$ cat src/rtl/keypad_scanner.sv
// 4x4 membrane keypad scanner with frame-based debounce.
// Emits one strobe per debounced press: digit, operator, backspace or equals.
module keypad_scanner #(
  parameter int SCAN_DIV = 4,
  parameter int DEBOUNCE = 3
) (
  input  logic       clock,
  input  logic       reset_n,
  input  logic [3:0] row_n,
  output logic [3:0] col_n,
  output logic       dig_pulse,
  output logic       op_pulse,
  output logic       bksp_pulse,
  output logic       eq_pulse,
  output logic [3:0] digit,
  output logic [1:0] op_code
);

  localparam int DIV_W = (SCAN_DIV > 2) ? $clog2(SCAN_DIV) : 1;
  localparam int CNT_W = (DEBOUNCE > 1) ? $clog2(DEBOUNCE + 1) : 1;
  localparam logic [DIV_W-1:0] DIV_LAST = DIV_W'(SCAN_DIV - 1);
  localparam logic [DIV_W-1:0] DIV_ONE  = DIV_W'(1);
  localparam logic [CNT_W-1:0] DEB_N    = CNT_W'(DEBOUNCE);
  localparam logic [CNT_W-1:0] CNT_ONE  = CNT_W'(1);

  localparam logic [1:0] K_DIG  = 2'd0;
  localparam logic [1:0] K_OP   = 2'd1;
  localparam logic [1:0] K_BKSP = 2'd2;
  localparam logic [1:0] K_EQ   = 2'd3;

  typedef enum logic [1:0] {IDLE, PRESS_CHK, HELD, RELEASE_CHK} state_t;

  logic [3:0]       row_meta_q, row_sync_q;
  logic [DIV_W-1:0] div_q;
  logic [1:0]       col_q;
  logic [3:0]       col_n_q;
  logic [15:0]      act_q, act_d;
  state_t           state_q;
  logic [3:0]       cand_q;
  logic [CNT_W-1:0] cnt_q;
  logic             dig_q, op_q, bksp_q, eq_q;
  logic [3:0]       digit_q;
  logic [1:0]       op_code_q;

  logic       slot_end, frame_end;
  logic       act_none, act_multi, act_single;
  logic [3:0] key_now;
  logic [1:0] key_kind;
  logic [3:0] key_val;
  logic       press_done;

  function automatic logic [3:0] key_index(input logic [15:0] v);
    logic [3:0] idx;
    idx = 4'd0;
    for (int i = 15; i >= 0; i--) begin
      if (v[i]) idx = 4'(i);
    end
    return idx;
  endfunction

  // Key index k = 4*row + col, layout 1 2 3 A / 4 5 6 B / 7 8 9 C / * 0 # D.
  function automatic logic [5:0] decode(input logic [3:0] k);
    logic [5:0] r;
    case (k)
      4'd0:    r = {K_DIG,  4'd1};
      4'd1:    r = {K_DIG,  4'd2};
      4'd2:    r = {K_DIG,  4'd3};
      4'd3:    r = {K_OP,   4'd0};
      4'd4:    r = {K_DIG,  4'd4};
      4'd5:    r = {K_DIG,  4'd5};
      4'd6:    r = {K_DIG,  4'd6};
      4'd7:    r = {K_OP,   4'd1};
      4'd8:    r = {K_DIG,  4'd7};
      4'd9:    r = {K_DIG,  4'd8};
      4'd10:   r = {K_DIG,  4'd9};
      4'd11:   r = {K_OP,   4'd2};
      4'd12:   r = {K_BKSP, 4'd0};
      4'd13:   r = {K_DIG,  4'd0};
      4'd14:   r = {K_EQ,   4'd0};
      default: r = {K_OP,   4'd3};
    endcase
    return r;
  endfunction

  assign slot_end  = (div_q == DIV_LAST);
  assign frame_end = slot_end && (col_q == 2'd3);

  // The column-3 capture is merged combinationally so the frame is classified on its last edge.
  always_comb begin
    act_d = act_q;
    if (slot_end) begin
      for (int r = 0; r < 4; r++) begin
        act_d[4*r + int'(col_q)] = ~row_sync_q[r];
      end
    end
  end

  assign act_none   = (act_d == 16'd0);
  assign act_multi  = ((act_d & (act_d - 16'd1)) != 16'd0);
  assign act_single = !act_none && !act_multi;
  assign key_now    = key_index(act_d);
  assign {key_kind, key_val} = decode(key_now);

  assign press_done = frame_end && act_single &&
                      (((state_q == IDLE) && (DEB_N == CNT_ONE)) ||
                       ((state_q == PRESS_CHK) && (key_now == cand_q) &&
                        ((cnt_q + CNT_ONE) == DEB_N)));

  always_ff @(posedge clock or negedge reset_n) begin
    if (!reset_n) begin
      row_meta_q <= 4'hF;
      row_sync_q <= 4'hF;
      div_q      <= '0;
      col_q      <= 2'd0;
      col_n_q    <= 4'b1110;
      act_q      <= '0;
      state_q    <= IDLE;
      cand_q     <= 4'd0;
      cnt_q      <= '0;
      dig_q      <= 1'b0;
      op_q       <= 1'b0;
      bksp_q     <= 1'b0;
      eq_q       <= 1'b0;
      digit_q    <= 4'd0;
      op_code_q  <= 2'd0;
    end else begin
      row_meta_q <= row_n;
      row_sync_q <= row_meta_q;
      dig_q      <= 1'b0;
      op_q       <= 1'b0;
      bksp_q     <= 1'b0;
      eq_q       <= 1'b0;

      if (slot_end) begin
        div_q   <= '0;
        col_q   <= col_q + 2'd1;
        col_n_q <= {col_n_q[2:0], col_n_q[3]};
        act_q   <= act_d;
      end else begin
        div_q <= div_q + DIV_ONE;
      end

      if (frame_end) begin
        case (state_q)
          IDLE: begin
            if (act_single) begin
              cand_q  <= key_now;
              cnt_q   <= CNT_ONE;
              state_q <= press_done ? HELD : PRESS_CHK;
            end
          end
          PRESS_CHK: begin
            if (act_single && key_now == cand_q) begin
              cnt_q <= cnt_q + CNT_ONE;
              if (press_done) state_q <= HELD;
            end else if (act_single) begin
              cand_q <= key_now;
              cnt_q  <= CNT_ONE;
            end else begin
              cnt_q   <= '0;
              state_q <= IDLE;
            end
          end
          HELD: begin
            if (act_none) begin
              if (DEB_N == CNT_ONE) begin
                cnt_q   <= '0;
                state_q <= IDLE;
              end else begin
                cnt_q   <= CNT_ONE;
                state_q <= RELEASE_CHK;
              end
            end
          end
          default: begin
            if (!act_none) begin
              state_q <= HELD;
            end else if ((cnt_q + CNT_ONE) == DEB_N) begin
              cnt_q   <= '0;
              state_q <= IDLE;
            end else begin
              cnt_q <= cnt_q + CNT_ONE;
            end
          end
        endcase
      end

      if (press_done) begin
        case (key_kind)
          K_DIG: begin
            dig_q   <= 1'b1;
            digit_q <= key_val;
          end
          K_OP: begin
            op_q      <= 1'b1;
            op_code_q <= key_val[1:0];
          end
          K_BKSP:  bksp_q <= 1'b1;
          default: eq_q   <= 1'b1;
        endcase
      end
    end
  end

  assign col_n      = col_n_q;
  assign dig_pulse  = dig_q;
  assign op_pulse   = op_q;
  assign bksp_pulse = bksp_q;
  assign eq_pulse   = eq_q;
  assign digit      = digit_q;
  assign op_code    = op_code_q;

endmodule

$ cat config.mk
export PLATFORM = asap7
export DESIGN_NAME = keypad_scanner
export DESIGN_NICKNAME = d
export VERILOG_FILES = /design/src/rtl/keypad_scanner.sv
export SDC_FILE = /design/constraint.sdc
export NUM_CORES = 1
export LEC_CHECK = 0
export BUFFER_PORTS_ARGS = -buffer_cell BUFx2_ASAP7_75t_R
export CORE_ASPECT_RATIO = 0.6
export CORE_MARGIN = 1.5
export CORE_UTILIZATION = 30
export CORNER = BC
export CTS_CLUSTER_SIZE = 30
export DETAILED_ROUTE_END_ITERATION = 8
export GPL_ROUTABILITY_DRIVEN = 1
export GPL_TIMING_DRIVEN = 0
export SETUP_SLACK_MARGIN = 15.0
export SYNTH_ARGS = -nofsm -noshare
export SYNTH_HDL_FRONTEND = slang
export SYNTH_SLANG_ARGS = --single-unit
$ cat constraint.sdc
# times in ps, capacitances in fF
create_clock -name clock -period 823 [get_ports clock]
set_clock_uncertainty 20 [all_clocks]
set_input_delay 164.6 -clock clock [delete_from_list [all_inputs] [get_ports clock]]
set_output_delay 164.6 -clock clock [all_outputs]
set_load 1 [all_outputs]
Word-level counts from Yosys, hierarchy flattened. Memory sizes are Yosys's and may differ from the RTL's. Index checks and enable logic that the tools add are counted. W data, S select, Z words.

Register bits: 50. Bits in latches: 0. Bits in writable memories: 0. ROM bits: 96. Bits of input ports: 6. Output and inout bits: 14. Memories: 1.

Memories: (no name shown) (depth 16, bits a word 6, read ports 1, clocked after memory_dff 0, write ports 0, line 64) `case (k)`.

Add/sub/neg operators: 7. Multipliers: 0. Divide/modulo/power cells: 0. Magnitude comparators: 8. Eq/ne operators: 14. Shifts and indexed selects: 0. Muxes and demuxes: 57. Bitwise operators: 5. Reductions and logical operators: 25.

Operator list (count): $mux W4 (18); $bwmux W16 (4); $mux W2 (14); $and A16 B16 Y16 (1); $logic_not A16 Y1 (1); $mux W16 (1); $reduce_bool A16 Y1 (1); $sub A16 B1 Y16 const B (1); $mux W1 (13); $demux W1 S4 (3); $pmux W2 S3 (2); $logic_and A1 B1 Y1 (11); $add A4 B2 Y5 const A (2); $eq A2 B2 Y1 const B (5); $ge A5 B1 Y1 const B (2); $lt A5 B5 Y1 const B (2); $pmux W4 S2 (1); $add A2 B1 Y2 const B (3); $ne A2 B2 Y1 const B (3); $reduce_and A6 Y1 (1); $lt A2 B5 Y1 const B (1); $lt A4 B5 Y1 const B (1); $ne A5 B1 Y1 const B (1); $add A3 B2 Y4 const A (1); other kinds (16) (23).

Longest topological paths before layout. Gate-level depths: netlist of the first run.

Depth in word-level cells: 32. Depth in mapped cells: 14. Gate-level depth less buffers: 11.

Least setup slack after synthesis of the first run. OpenSTA, ideal clock, no wires.

Kind: register -> register. Start: register div_q[0]. End: register eq_q, in the netlist eq_pulse. Data arrival time: 330.3 ps. Data required time: 788.0 ps. Path slack: 457.7 ps. Stages on the path, launching flop included: 12. Path buffers: 1. Clock period less this slack: 365.3 ps. Cells stage by stage: DFFASRHQNx1 -> OR2x2 -> BUFx6f -> OR4x1 -> AOI22x1 -> AND4x2 -> OA21x2 -> XNOR2x2 -> OR2x2 -> OR3x1 -> NOR2x1 -> AND4x1.

Cells in the longest elaborated chain, start to end: 23.

RTL lines: start, declared (line 34) `logic [DIV_W-1:0] div_q;`; start signal, assigned (line 140) `div_q <= div_q + DIV_ONE;`; $eq A2 B2 Y1 * (line 85) `assign slot_end = (div_q == DIV_LAST);`; $mux W16 (line 91) `if (slot_end) begin`; $mux W4 (16 in series) (line 56) `if (v[i]) idx = 4'(i);`; $mem_v2 Z16 W6 or $eq A4 B4 Y1 (tied branches); $eq A2 B1 Y1, or another cell as far along (line 189) `case (key_kind)`; $reduce_or A3 Y1 (no line) or $logic_and A1 B1 Y1 (tied branches); $mux W1 or $logic_and A1 B1 Y1 (tied branches) (line 189, 104); $mux W1 * (line 188) `if (press_done) begin`; end signal, assigned (line 123) `eq_q <= 1'b0;`; end signal, assigned (line 132) `eq_q <= 1'b0;`; end signal, assigned (line 199) `default: eq_q <= 1'b1;`; end, declared (line 41) `logic dig_q, op_q, bksp_q, eq_q;`.

Every way passes the cells marked *; elsewhere a longest branch is shown, timed or not. A chain may end at the register's enable or synchronous reset.

Final worst setup path of the first run. Same ends and word-level chain as after synthesis.

==> impl_metrics.csv, run 1 <==
group,metric,value,unit
floorplanning,core,160,um^2
place,dpl_worst_slack,432,ps
cts,cts_tree,"done",
layout,fill_cells,753,
layout,layout.cells.non_filler,490,
hold_path,hold_class,"register to register",
synthesis,ys_ff_latch,50,
critical_path,worstPathArrival,412,ps
cts,cts.clk_slew.worst_paths,25,ps
floorplanning,start_util,0.306,
sta,fin_tns_setup,0,ps
sta,drv_slew,0,
global_route,grt_pass1_wl,1.59,mm
critical_path,path_max_fanout,9,
critical_path,required,835,ps
critical_path,cp_common_cell,"OR2x2",
critical_path,cp-end-kind,"register",
detailed_routing,routed_wl,1.00,mm
place,dp.cells,482,
cts,clk_latency,46,ps
layout,nets,423,
sta,max_freq,2.50,GHz
synthesis,synth-main-ff-cell,"DFFASRHQNx1",
place,dp_hpwl,798,um
critical_path,slowest_delay,63,ps
critical_path,critPathKind,"register to register",
power,seqPwrFrac,0.437,
cts,hold_buffers,0,
synthesis,synth.distinct_cells,48,
sta,finalCritPeriodShare,0.486,
global_route,grt_max_degree,51,
synthesis,ys_warn_count,1,
sta,fin_crit,400,ps
critical_path,r2r_start,"div_q[0]",
detailed_routing,vias_per_cell,7.16,
synthesis,yosysSeqAreaShare,0.387,
floorplanning,io_pins,20,
layout,fin_area,55.6,um^2
place,placed_area,54.6,um^2
power,internal-power,0.0985,mW
cts,cts_buffers,5,
run_status,status,"finished, final reports clean",
detailed_routing,drc,0,
power,pwr_density_cell,2640,mW/mm^2
cts,htreeDepth,2,
critical_path,path_cells,"OR2x2 -> BUFx6f -> OR4x1 -> AOI22x1 -> AND4x2 -> OA21x2 -> XNOR2x2 -> OR2x2 -> OR3x1 -> NOR2x1 -> AND4x1",
sta,tightest_slew,233,ps
detailed_routing,drt_iter0_drc,120,
sta,layout_setup_ws,423,ps
synthesis,synth-async-reset-ratio,1.00,
synthesis,synth.avg_cell_area,0.143,um^2
sta,relSlewSlack,0.272,
layout,layout-drive-gt1-share,0.335,
layout,mostFrequentLayoutCells,"50 x DFFASRHQNx1, 50 x TIEHIx1, 41 x INVx1, 26 x NAND2x1, 23 x OA21x2",
floorplanning,fp.dieW,19.5,um
sta,finalSetupViolations,0,
place,place_congestion,0.574,
cts,cts_setup_buffers,0,
floorplanning,die_h,12.9,um
critical_path,path_buf_inv,1,
global_route,grt_overflow,0,
detailed_routing,drt_first_pass_iters,4,
layout,utilization,0.347,
power,p_clk_frac,0.391,
power,p_leak,29.1,nW
detailed_routing,vias,3507,
power,power_switching,0.0483,mW
sta,hold_viol_final,0,
detailed_routing,routedWlPerCell,2.05,um
layout,synthToLayoutAreaGrowth,13.5,%
detailed_routing,ant_nets,0,
floorplanning,rows,36,
floorplanning,fp.dieArea,251,um^2
critical_path,startpoint,"div_q[0]",
cts,cts_resized,0,
sta,rsz0062_at_grt,"no",
place,port_buffers,19,
run,drv_cap,0,
layout,antenna_cells,0,
cts,clock_path_buffers,2,
layout,seqCellArea,19.0,um^2
global_route,grt_pass1_vias,3055,
hold_path,min_from,"row_meta_q[3]",
power,power_frac_comb,0.172,
cts,cts_num_sinks,50,
critical_path,critical_path.top_delay_family,"simple AND/OR/NAND/NOR gates",
critical_path,slowest_stage,"DFFASRHQNx1",
cts,cts-root-buf,"BUFx4",
critical_path,start_kind,"register",
layout,multi_input_area,26.6,um^2
synthesis,netlist_instances,342,
global_route,grt.total_usage,0.0486,
power,p_sw_frac,0.329,
synthesis,syn-cell-area,49.0,um^2
power,ir_drop,0.736,mV
==> registers in the layout, summed over array words and instances, names as in the netlist <==
signal / cells
state_q: 2
digit: 4
dig_pulse: 1
row_sync_q: 4
op_pulse: 1
col_n: 4
row_meta_q: 4
col_q: 2
eq_pulse: 1
act_q: 16
cand_q: 4
div_q: 2
cnt_q: 2
op_code: 2
bksp_pulse: 1
==> worst paths after layout <==
check	to	cells after the start	slack, ps
hold / removal	row_sync_q[3]	1	11
hold reg to reg	row_sync_q[3]	1	11
setup / recovery	eq_pulse	11	423
setup reg to reg	eq_pulse	11	423
max in group asynchronous	row_meta_q[0]	1	568
min in group asynchronous	act_q[5]	1	124
==> cell families (layout without fill, tap and decap cells) <==
kind of cell,after synthesis,count (layout),share of synthesized area
DFF,50,50,0.387
AOI/OAI and AO/OA,92,92,0.245
buffers and inverters,55,82,0.0694
and+or+nand+nor,139,139,0.282
other,1,50,0.000893
xor gates and xnor gates,5,5,0.0164
==> synth_stat cells, types with 3 or more instances <==
library cell | n | area (um^2)
XNOR2x2 | 3 | 0.481
BUFx3 | 4 | 0.350
OA211x2 | 8 | 0.933
AOI211x1 | 7 | 1.22
OR2x2 | 12 | 1.05
NOR2x1 | 15 | 1.31
BUFx6f | 6 | 0.875
NAND2x1 | 26 | 2.27
DFFASRHQNx1 | 50 | 19.0
AO21x1 | 8 | 0.700
AOI21x1 | 7 | 0.816
AO31x2 | 4 | 0.933
OR3x1 | 14 | 1.22
AOI22x1 | 4 | 0.583
OA31x2 | 3 | 0.656
AND4x2 | 4 | 0.467
OR5x1 | 3 | 0.350
NOR3x1 | 5 | 0.802
INVx1 | 41 | 1.79
AO22x1 | 3 | 0.394
OR4x1 | 10 | 1.02
OAI21x1 | 12 | 1.40
AND3x1 | 9 | 0.787
AND2x2 | 22 | 1.92
OR4x2 | 3 | 0.350
OA22x2 | 3 | 0.437
AND4x1 | 7 | 0.714
OA21x2 | 23 | 2.35
==> cell type report <==
class | count | area share
repair buffers | 19 | 0.0249
multi-input cells | 236 | 0.478
clock buffers | 7 | 0.0155
flip-flops and latches | 50 | 0.341
plain buffers | 14 | 0.0289
clock inverters | 1 | 0.00184
inverters | 41 | 0.0323
tie cells | 50 | 0.0394
well taps | 72 | 0.0378
==> power by group through the flow <==
stage / combinational, mW / sequential, mW / clock, mW
6_report: 0.0253 / 0.0642 / 0.0574
5_1_grt: 0.0267 / 0.0643 / 0.0609
4_1_cts: 0.0252 / 0.0642 / 0.0588
3_5_place_dp: 0.0251 / 0.0661 / 0
3_3_place_gp: 0.0249 / 0.0661 / 0
2_1_floorplan: 0.0204 / 0.0659 / 0
==> metal layers <==
metal / share of wire / vias to the layer above / GRT usage / wire length (um)
M1: - / 1305 / - / -
M2: 0.49 / 2018 / 0.141 / 495
M3: 0.40 / 169 / 0.0772 / 405
M4: 0.091 / 15 / 0.0137 / 91
M5: 0.010 / 0 / 0.00636 / 10
M6: 0 / 0 / 0 / 0
M7: 0 / - / 0 / 0
==> through the flow <==
step                      hold WS [ps]  power, mW
after global placement            11.1     0.0910
after global routing              12.5      0.152
after floorplan                   10.8     0.0862
after CTS                         11.4      0.148
final                             11.0      0.147
after detailed placement          11.3     0.0912
(Power assumes the default switching activity.)
==> run 2: changes to the inputs <==
clock period = 350 ps   (was 823 ps; I/O delays follow)
==> impl_metrics.csv, run 2 (synthesized netlist as in run 1, its figures left out) <==
group,metric,value,unit
sta,layout_setup_ws,-5.87,ps
power,p_leak,36.6,nW
power,power_frac_comb,0.210,
cts,cts_tree,"done",
floorplanning,core,160,um^2
critical_path,r2r_end,"cnt_q[1]",
power,p_clk_frac,0.339,
detailed_routing,drt_iter0_drc,125,
critical_path,r2r_setup_slack,-6,ps
power,p_sw_frac,0.343,
floorplanning,fp.dieArea,251,um^2
critical_path,worstPathArrival,369,ps
critical_path,startpoint,"div_q[1]",
detailed_routing,ant_nets,0,
run_status,violations,"negative setup slack",
critical_path,start_kind,"register",
sta,finalSetupViolations,11,
hold_path,hold_class,"primary input to register",
power,power.total,0.335,mW
detailed_routing,vias,3899,
sta,hold_viol_final,0,
run_status,status,"finished with violations",
cts,htreeDepth,2,
run,drv_cap,0,
floorplanning,io_pins,20,
sta,tightest_slew,190,ps
layout,synthToLayoutAreaGrowth,26.3,%
place,placed_area,54.8,um^2
floorplanning,start_util,0.306,
cts,cts-root-buf,"BUFx4",
global_route,grt_max_degree,51,
global_route,grt_pass1_vias,3278,
critical_path,endpoint,"cnt_q[1]",
layout,largest_reg_flops,16,
floorplanning,die_h,12.9,um
place,dpl_worst_slack,-40.2,ps
layout,antenna_cells,0,
detailed_routing,vias_per_cell,7.10,
power,power_switching,0.115,mW
place,dp_hpwl,794,um
layout,mostFrequentLayoutCells,"50 x BUFx3, 50 x DFFASRHQNx1, 50 x TIEHIx1, 40 x INVx1, 25 x BUFx2",
global_route,grt_pass1_wl,1.72,mm
power,ir_drop,1.55,mV
sta,finalCritPeriodShare,1.02,
critical_path,critPathKind,"register to register",
layout,layout-drive-gt1-share,0.438,
sta,relSlewSlack,0.406,
layout,regMostFlops,"act_q",
power,pwr_density_cell,5410,mW/mm^2
detailed_routing,routedWlPerCell,2.03,um
critical_path,r2r_cells,13,
place,place_congestion,0.573,
sta,fin_tns_setup,-44.5,ps
detailed_routing,drt_first_pass_iters,4,
sta,drv_slew,0,
cts,cts_buffers,5,
sta,fin_crit,356,ps
critical_path,r2r_start,"div_q[1]",
power,seqPwrFrac,0.451,
detailed_routing,routed_wl,1.11,mm
critical_path,path_max_fanout,8,
global_route,grt.total_usage,0.0528,
critical_path,required,364,ps
sta,max_freq,2.81,GHz
critical_path,cp-end-kind,"register",
floorplanning,rows,36,
cts,cts.clk_slew.worst_paths,21,ps
global_route,grt_overflow,0,
floorplanning,fp.dieW,19.5,um
detailed_routing,drc,0,
cts,clock_path_buffers,2,
place,port_buffers,19,
cts,clk_latency,46,ps
cts,cts_num_sinks,50,
sta,rsz0062_at_grt,"yes",
layout,nets,482,
power,internal-power,0.220,mW
layout,fin_area,61.9,um^2
[run 2: cell types whose count changed in the layout (fill, tap and decap cells not counted), sizes merged]
| cell | delta |
|---|---|
| BUF | +58 |
| NOR3 | +1 |
[run 2: area by class of cell]
| type | instances | area, um^2 |
|---|---|---|
| sequential | 50 | 19.0 |
| clock inverter | 1 | 0.0729 |
| multi-input combinational | 237 | 27.5 |
| buffer | 14 | 1.74 |
| fill | 783 | 98.2 |
| timing repair buffer | 77 | 6.85 |
| tap | 72 | 2.10 |
| inverter | 41 | 1.81 |
| clock buffer | 7 | 0.656 |
| tie | 50 | 2.19 |
[run 2: worst min path at each step]
stage / from / to / slack (ps) / cells past startpoint
global placement: row_meta_q[1] / row_sync_q[1] / 11 / 1
finish: row_n[0] / row_meta_q[0] / 2 / 1
CTS: row_n[1] / row_meta_q[1] / 0.7 / 1
global route: row_n[0] / row_meta_q[0] / 0.9 / 1
floorplan: row_meta_q[0] / row_sync_q[0] / 11 / 1
detailed placement: row_meta_q[2] / row_sync_q[2] / 11 / 1
[run 2: routing by layer]
layer	wire (um)	vias up	global-route usage
M1	-	1424	-
M2	487	2161	0.144
M3	468	287	0.0860
M4	145	27	0.0222
M5	13	0	0.00685
M6	0	0	0
M7	0	-	0
[run 2: power groups by stage]
| stage | Combinational (mW) | Sequential (mW) | Clock, mW |
|---|---|---|---|
| after global routing | 0.0730 | 0.151 | 0.122 |
| after floorplan | 0.0480 | 0.155 | 0 |
| after global placement | 0.0587 | 0.155 | 0 |
| final | 0.0703 | 0.151 | 0.113 |
| after detailed placement | 0.0591 | 0.155 | 0 |
| after CTS | 0.0672 | 0.151 | 0.116 |
[run 2: critical path, stage by stage (launching register included)]
cell and delay [ps]:
DFFASRHQNx1 44, BUFx6f 17, OR2x2 17, BUFx6f 15, OR4x1 34, AOI22x1 17
AND4x2 34, BUFx6f 15, AO32x1 24, AND5x2 29, OA21x2 18, OA211x2 21
OA211x2 19, AO221x2 15
[run 2: what timing repair did]
item                                    CTS  global route
endpoints found under the hold margin     0             3
endpoints found under the setup margin   18            18
pin swaps                                35            22
setup buffers                            47             8
gates cloned                              1             0
hold buffers                              0             3
resized for setup                        14             2
[run 2: per-stage QoR]
stage / instances / util / hold WS (ps)
4_1_cts: 538 / 0.380 / 0.654
5_1_grt: 549 / 0.386 / 0.879
2_1_floorplan: 391 / - / 10.8
6_report: 549 / 0.386 / 2.04
3_5_place_dp: 482 / 0.342 / 11.2
3_3_place_gp: 482 / 0.342 / 11.1
==> run 3: changes to the inputs <==
CORE_UTILIZATION = 55   (was 30)
PLACE_DENSITY = 0.78   (was not set)
==> impl_metrics.csv, run 3 (synthesized netlist as in run 1, its figures left out) <==
group,metric,value,unit
run_status,status,"finished with violations",
run_status,violations,"negative setup slack",
detailed_routing,wl_m4,179,um
global_route,grt.total_usage,0.0830,
cts,hold_buffers,0,
global_route,grt_pass1_vias,3286,
detailed_routing,wl_m2,427,um
sta,tightest_slew,186,ps
detailed_routing,routed_wl,1.07,mm
global_route,grt_pass1_wl,1.66,mm
floorplanning,core,85.3,um^2
critical_path,critPathKind,"register to register",
sta,fin_crit,366,ps
critical_path,path_max_fanout,6,
detailed_routing,drc,0,
power,p_clk_frac,0.392,
global_route,grt_max_degree,51,
power,internal-power,0.243,mW
power,seqPwrFrac,0.421,
sta,rsz0062_at_grt,"yes",
detailed_routing,vias,3816,
floorplanning,fp.dieW,15.2,um
hold_path,hold_class,"primary input to register",
layout,synthToLayoutAreaGrowth,21.0,%
place,port_buffers,19,
power,power_switching,0.116,mW
sta,hold_viol_final,0,
floorplanning,start_util,0.574,
cts,cts_num_sinks,50,
floorplanning,rows,26,
critical_path,worstPathArrival,378,ps
layout,layout-drive-gt1-share,0.409,
floorplanning,die_h,10.3,um
run,drv_cap,0,
power,pwr_density_cell,6060,mW/mm^2
layout,fill_cells,436,
detailed_routing,drt_first_pass_iters,4,
power,p_leak,34.5,nW
layout,regMostFlops,"act_q",
cts,cts_tree,"done",
detailed_routing,m3WireLength,447,um
critical_path,required,362,ps
sta,drv_slew,0,
global_route,grt_overflow,0,
layout,largest_reg_flops,16,
detailed_routing,vias_per_cell,7.53,
detailed_routing,ant_nets,0,
place,placed_area,54.2,um^2
power,ir_drop,2.63,mV
layout,mostFrequentLayoutCells,"50 x DFFASRHQNx1, 50 x TIEHIx1, 40 x INVx1, 37 x BUFx3, 24 x NAND2x1",
critical_path,start_kind,"register",
cts,cts_buffers,5,
cts,cts.clk_slew.worst_paths,22,ps
floorplanning,fp.dieArea,157,um^2
sta,layout_setup_ws,-16.4,ps
critical_path,cp-end-kind,"register",
sta,fin_tns_setup,-142,ps
cts,htreeDepth,2,
place,dp_hpwl,773,um
cts,clk_latency,45,ps
power,power_frac_comb,0.187,
sta,finalSetupViolations,16,
power,p_sw_frac,0.323,
place,place_congestion,0.560,
sta,hold_slack,1.72,ps
layout,antenna_cells,0,
layout,fin_area,59.2,um^2
detailed_routing,drt_iter0_drc,111,
cts,cts-root-buf,"BUFx4",
floorplanning,io_pins,20,
sta,relSlewSlack,0.418,
sta,finalCritPeriodShare,1.05,
sta,max_freq,2.73,GHz
cts,clock_path_buffers,2,
layout,nets,460,
detailed_routing,routedWlPerCell,2.11,um
## run 3: power groups by stage
stage	combinational, mW	sequential [mW]	clock, mW
6_report	0.0670	0.151	0.141
5_1_grt	0.0698	0.151	0.146
4_1_cts	0.0652	0.151	0.142
3_5_place_dp	0.0587	0.156	0
3_3_place_gp	0.0581	0.155	0
2_1_floorplan	0.0480	0.155	0
## run 3: metal layers
layer	share of wire	global-route usage
M2	0.40	0.224
M3	0.42	0.140
M4	0.17	0.0319
M5	0.011	0.0109
M6	0	0
M7	0	0
## run 3: what timing repair did
item / 4_1_cts / 5_1_grt
endpoints found under the setup margin: 18 / 18
cloned: 0 / 0
hold endpoints to repair: 0 / 0
setup buffers: 35 / 2
resized for setup: 8 / 4
pin swaps: 29 / 20
## run 3: worst max-delay path, stage by stage, from the launching register on
cell and delay [ps]:
DFFASRHQNx1 48, BUFx3 19, OR2x2 17, BUFx6f 14, OR4x1 34, AOI22x1 19
AND4x2 37, OA21x2 25, XNOR2x2 32, OR2x2 20, OR3x1 24, NOR2x1 17
AND4x1 24
## run 3: per-stage QoR
stage	std cells	setup slack (ps)	utilization	total power, mW
after floorplan	391	-10.5	-	0.203
after global placement	462	-36.1	0.636	0.214
after detailed placement	462	-37.7	0.636	0.214
after CTS	505	-11.7	0.690	0.358
after global routing	507	-21.2	0.695	0.368
final	507	-16.4	0.695	0.359
## run 3: layout make-up
class,instances,area (um^2),share of cell area
multi-input combinational,236,27.2,0.460
sequential,50,19.0,0.320
timing repair buffer,56,4.80,0.0810
tie,50,2.19,0.0369
inverter,41,1.81,0.0305
buffer,14,1.74,0.0293
tap,52,1.52,0.0256
clock buffer,7,0.919,0.0155
clock inverter,1,0.0875,0.00148
## run 3: worst paths after layout
path | cells after the start | endpoint | slack [ps] | startpoint
min in group asynchronous | 1 | col_n[0] | 34 | reset_n
setup / recovery | 12 | eq_pulse | -16 | div_q[0]
setup reg to reg | 12 | eq_pulse | -16 | div_q[0]
max in group asynchronous | 1 | row_sync_q[1] | 198 | reset_n
hold reg to reg | 1 | row_sync_q[0] | 9 | row_meta_q[0]
hold / removal | 1 | row_meta_q[3] | 2 | row_n[3]
